--- src/rtl/dot_operand_fetch.sv ---
// dot_operand_fetch: AXI read master fetching strided A/B element pairs for a MAC stage
module dot_operand_fetch #(
  parameter int ADDR_W = 32,
  parameter int DATA_W = 32,
  parameter int LEN_W  = 16
) (
  input  logic              M_AXI_ACLK,
  input  logic              M_AXI_ARESETN,
  input  logic              start,
  input  logic [ADDR_W-1:0] base_a,
  input  logic [ADDR_W-1:0] base_b,
  input  logic [15:0]       stride,
  input  logic [LEN_W-1:0]  length,
  output logic              busy,
  output logic              done,
  output logic              err,
  output logic [ADDR_W-1:0] M_AXI_ARADDR,
  output logic              M_AXI_ARVALID,
  input  logic              M_AXI_ARREADY,
  input  logic [DATA_W-1:0] M_AXI_RDATA,
  input  logic [1:0]        M_AXI_RRESP,
  input  logic              M_AXI_RVALID,
  output logic              M_AXI_RREADY,
  output logic [DATA_W-1:0] op_a,
  output logic [DATA_W-1:0] op_b,
  output logic              op_valid,
  input  logic              op_ready,
  output logic              op_last
);
  typedef enum logic [2:0] {IDLE, A_AR, A_R, B_AR, B_R, PUSH, FIN} state_t;
  state_t state, nxt;
  logic [ADDR_W-1:0] addr_a, addr_b, stride_q;
  logic [LEN_W-1:0]  left;
  logic              r_ok, r_bad, last_pair;
  assign r_ok      = M_AXI_RVALID && (M_AXI_RRESP == 2'b00);
  assign r_bad     = M_AXI_RVALID && (M_AXI_RRESP != 2'b00);
  assign last_pair = (left == LEN_W'(1));
  // state register
  always_ff @(posedge M_AXI_ACLK or negedge M_AXI_ARESETN)
    if (!M_AXI_ARESETN) state <= IDLE;
    else state <= nxt;
  // next-state: one outstanding read at a time, A then B then push
  always_comb begin
    nxt = state;
    case (state)
      IDLE:    nxt = start ? ((length == '0) ? FIN : A_AR) : IDLE;
      A_AR:    nxt = M_AXI_ARREADY ? A_R : A_AR;
      A_R:     nxt = r_bad ? FIN : (r_ok ? B_AR : A_R);
      B_AR:    nxt = M_AXI_ARREADY ? B_R : B_AR;
      B_R:     nxt = r_bad ? FIN : (r_ok ? PUSH : B_R);
      PUSH:    nxt = op_ready ? (last_pair ? FIN : A_AR) : PUSH;
      FIN:     nxt = IDLE;
      default: nxt = IDLE;
    endcase
  end
  // outputs decoded from state; address registers only move after a push so ARADDR stays stable
  always_comb begin
    M_AXI_ARVALID = (state == A_AR) || (state == B_AR);
    M_AXI_RREADY  = (state == A_R) || (state == B_R);
    M_AXI_ARADDR  = (state == B_AR) ? addr_b : addr_a;
    op_valid      = (state == PUSH);
    op_last       = (state == PUSH) && last_pair;
    busy          = (state != IDLE);
    done          = (state == FIN);
  end
  // job registers, element address accumulation and operand capture
  always_ff @(posedge M_AXI_ACLK or negedge M_AXI_ARESETN)
    if (!M_AXI_ARESETN) begin
      addr_a   <= '0;
      addr_b   <= '0;
      stride_q <= '0;
      left     <= '0;
      op_a     <= '0;
      op_b     <= '0;
      err      <= 1'b0;
    end else begin
      if (state == IDLE && start) begin
        addr_a   <= base_a;
        addr_b   <= base_b;
        stride_q <= {{(ADDR_W-16){1'b0}}, stride};
        left     <= length;
        err      <= 1'b0;
      end
      if (state == A_R && r_ok) op_a <= M_AXI_RDATA;
      if (state == B_R && r_ok) op_b <= M_AXI_RDATA;
      if ((state == A_R || state == B_R) && r_bad) err <= 1'b1;
      if (state == PUSH && op_ready) begin
        addr_a <= addr_a + stride_q;
        addr_b <= addr_b + stride_q;
        left   <= left - LEN_W'(1);
      end
    end
endmodule

--- config.mk ---
export PLATFORM = ihp-sg13g2
export DESIGN_NAME = dot_operand_fetch
export DESIGN_NICKNAME = d
export VERILOG_FILES = /design/src/rtl/dot_operand_fetch.sv
export SDC_FILE = /design/constraint.sdc
export NUM_CORES = 1
export LEC_CHECK = 0
export BUFFER_PORTS_ARGS = -buffer_cell sg13g2_buf_4
export CAP_MARGIN = 20
export CORE_ASPECT_RATIO = 1.75
export CORE_MARGIN = 22
export CORE_UTILIZATION = 35
export DETAILED_ROUTE_END_ITERATION = 8
export SLEW_MARGIN = 30
export SYNTH_ARGS = -nofsm -noshare
export SYNTH_HDL_FRONTEND = slang
export SYNTH_SLANG_ARGS = --single-unit
--- constraint.sdc ---
create_clock -name M_AXI_ACLK -period 2.56 [get_ports M_AXI_ACLK]
set_clock_uncertainty 0.1 [all_clocks]
set_input_delay 0.512 -clock M_AXI_ACLK [delete_from_list [all_inputs] [get_ports M_AXI_ACLK]]
set_output_delay 0.512 -clock M_AXI_ACLK [all_outputs]
set_load 0.02 [all_outputs]
==> run_results.csv <==
group,metric,value,unit
sta,min_period_over_period,93.31,%
synthesis,yosysUniqueCellTypes,35,
routing,routed_wl,47650,um
synthesis,ys_warn_count,1,
routing,ant_nets,0,
critical_path,reg2reg_from,"stride_q[4]",
clocking,cts_root_buf,"buf_16",
floorplan,io_pins,239,
placement,post-dp-hpwl,38220,um
sta,hold_viol,0,
synthesis,synth_nets,1255,
clocking,cts_tree,"done",
power,power_per_cell_area,640.4,nW/um^2
routing,routedWlPerCell,33.46,um
routing,metal2Wirelength,25500,um
routing,wl_metal4,2176,um
sta,worst_pin_slew,0.4321,ns
routing,avgViaCountPerCell,6.575,
power,leakagePower,1844,nW
critical_path,crit_path_start_kind,"register",
sta,max_freq,418.6,MHz
min_path,holdCritPathClass,"register to register",
layout,finalInstanceArea,23370,um^2
layout,final_util,46.79,%
synthesis,yosys-mux-area-fraction,9.773,%
power,power,0.01497,W
sta,finalSetupViolations,0,
floorplan,die_x,213.7,um
sta,setup-tns-final,0,ns
synthesis,synthTopCellsByArea,"dfrbpq_1 (46%), mux2_1 (9.8%), o21ai_1 (5.2%)",
routing,firstDrtPassIters,5,
critical_path,required,2.62,ns
sta,rsz0062_at_grt,"no",
clocking,numCtsBuffers,49,
synthesis,synth_compound_area_share,14.43,%
critical_path,worstSetupPathType,"register to register",
floorplan,nWellTaps,0,
critical_path,critPathMaxFanout,8,
synthesis,synth_area,17640,um^2
sta,slew_viol_final,0,
run,drv_cap,0,
layout,final_common_cell,"buf_4",
power,peakVddDrop,18980,uV
floorplan,die_area,72870,um^2
floorplan,fp.coreArea,49960,um^2
synthesis,synth_seq_cells,164,
floorplan,initial_core_util,35.31,%
synthesis,synth_area_per_cell,15.76,um^2
routing,drcViolationCount,0,
sta,relSlewSlack,82.77,%
clocking,hold_buffers,0,
synthesis,synthSimpleGateAreaFrac,20.03,%
min_path,hold_start,"left[3]",
floorplan,dieHeight,341.0,um
status,outcome,"complete, but fails checks",
min_path,holdPathEnd,"left[3]",
status,violations,"fanout limit",
synthesis,syn_inst,1119,
synthesis,yosysTopAreaCell,"dfrbpq_1",
global_route,grt_use_total,8.673,%
clocking,clk_path_buf_depth,3,
global_route,grt_pass1_vias,9207,
clocking,clkSlewWorstSetupHoldPaths,0.02,ns
clocking,insertion_delay,0.29,ns
layout,n_antenna_cell,0,
layout,mostFrequentLayoutCells,"buf_4 (238), dfrbpq_1 (164), buf_1 (105)",
routing,vias,9363,
sta,drv_fanout,1,
synthesis,synth_comb_area_leader,"simple AND/OR/NAND/NOR gates",
placement,dpl_cell_area,21110,um^2
global_route,grt-ovfl-total,0,
synthesis,yosysTopAreaCellShare,45.55,%
floorplan,num_rows,78,
critical_path,rrSetupSlack,0.17,ns
layout,fin_nets,1558,
synthesis,yosysSeqAreaShare,45.55,%
layout,fill_cells,2939,
clocking,clock-sinks,164,
routing,drt_iter0_drc,573,
global_route,grt_pass1_wl,70350,um
placement,place_congestion,0.5535,
critical_path,cp-end-kind,"register",
layout,area_growth,32.50,%
routing,wl_metal3,19900,um
global_route,antenna_found_initial,0,
critical_path,reg2reg_depth,13,
sta,min_period,2.389,ns
sta,hold_ws,0.1958,ns
critical_path,cp.arrival,2.45,ns
layout,drive_gt1_share,21.91,%
placement,io_buffers,238,
critical_path,r2r_end,"addr_a[31]",
clocking,cts-htree-levels,5,
min_path,whs_path_depth,2,
global_route,grt_max_degree,17,
synthesis,synth_xor_xnor_area_share,2.551,%
metal layers:
metal | global-route usage, % | share of wire [%]
Metal2 | 22.94 | 54
Metal3 | 12.45 | 42
Metal4 | 0.4458 | 4.6
Metal5 | 0 | 0.14
flip-flops by register name (all words and copies together), names as in the netlist:
register  cells
left         16
op_b         32
state         3
op_a         32
addr_b       32
stride_q     16
addr_a       32
err           1
worst max-delay path by stage:
stage	start	to	slack (ns)	depth (start not counted)
global route	stride_q[4]	addr_a[31]	0.0005	13
global placement	stride_q[4]	addr_a[26]	0.27	12
detailed placement	stride_q[4]	addr_a[26]	0.20	12
CTS	state[0]	M_AXI_ARADDR[11]	0.07	6
floorplan	stride_q[2]	addr_a[20]	0.69	12
finish	stride_q[4]	addr_a[31]	0.17	13
power breakdown:
group | switching, W | total (W) | internal, W
clock network | 0.00103 | 0.00381 | 0.00277
registers | 0.000833 | 0.00597 | 0.00514
logic | 0.00279 | 0.00519 | 0.00240
total | 0.00466 | 0.0150 | 0.0103
timing repair:
action,4_1_cts,5_1_grt
resized for setup,0,1
setup buffers,0,2
setup endpoints to repair,0,20
final cells by class:
type | count | area, um^2 | share of cell area [%]
Sequential cell | 164 | 8034 | 34.37
Inverter | 76 | 413.7 | 1.770
Multi-Input combinational cell | 770 | 8257 | 35.33
Clock inverter | 4 | 21.77 | 0.09315
Clock buffer | 49 | 2223 | 9.509
Timing Repair Buffer | 361 | 4424 | 18.93
synth_stat cells:
master / count
nor2_2: 1
a21oi_1: 57
buf_16: 1
or4_1: 7
and2_1: 27
xor2_1: 11
nand2_1: 102
nor2_1: 67
a21oi_2: 1
and4_1: 4
a22oi_1: 46
nor2b_1: 6
mux2_1: 95
nor3_1: 32
xnor2_1: 20
nand3b_1: 7
dfrbpq_1: 164
buf_1: 94
or2_1: 11
a21o_1: 11
inv_1: 76
o21ai_1: 102
nor4_1: 11
and3_1: 9
nand3_1: 57
nor3_2: 2
buf_2: 7
and2_2: 1
nor4_2: 1
a221oi_1: 31
buf_4: 2
buf_8: 5
nand2b_1: 19
or3_1: 11
nand4_1: 21
critical path, stage by stage (launching register included):
cell and delay, ns:
dfrbpq_1 0.23, buf_1 0.19, nor3_1 0.08, o21ai_1 0.19
and2_1 0.17, a221oi_1 0.08, buf_2 0.12, nor3_2 0.13
o21ai_1 0.11, a21oi_2 0.16, buf_1 0.22, and4_1 0.26
nand4_1 0.13, a21oi_1 0.09
stage by stage:
stage                     setup WS [ns]  std cells
final                            0.1712       1424
after global routing          0.0005225       1424
after CTS                       0.07267       1422
after detailed placement         0.2035       1369
after global placement           0.2685       1369
after floorplan                  0.6933       1119
cell families after synthesis:
logic type,Yosys count
flops,164
xor+xnor,31
simple gates,396
buf+inv,185
compound gates,248
mux,95
(Power assumes the default switching activity.)
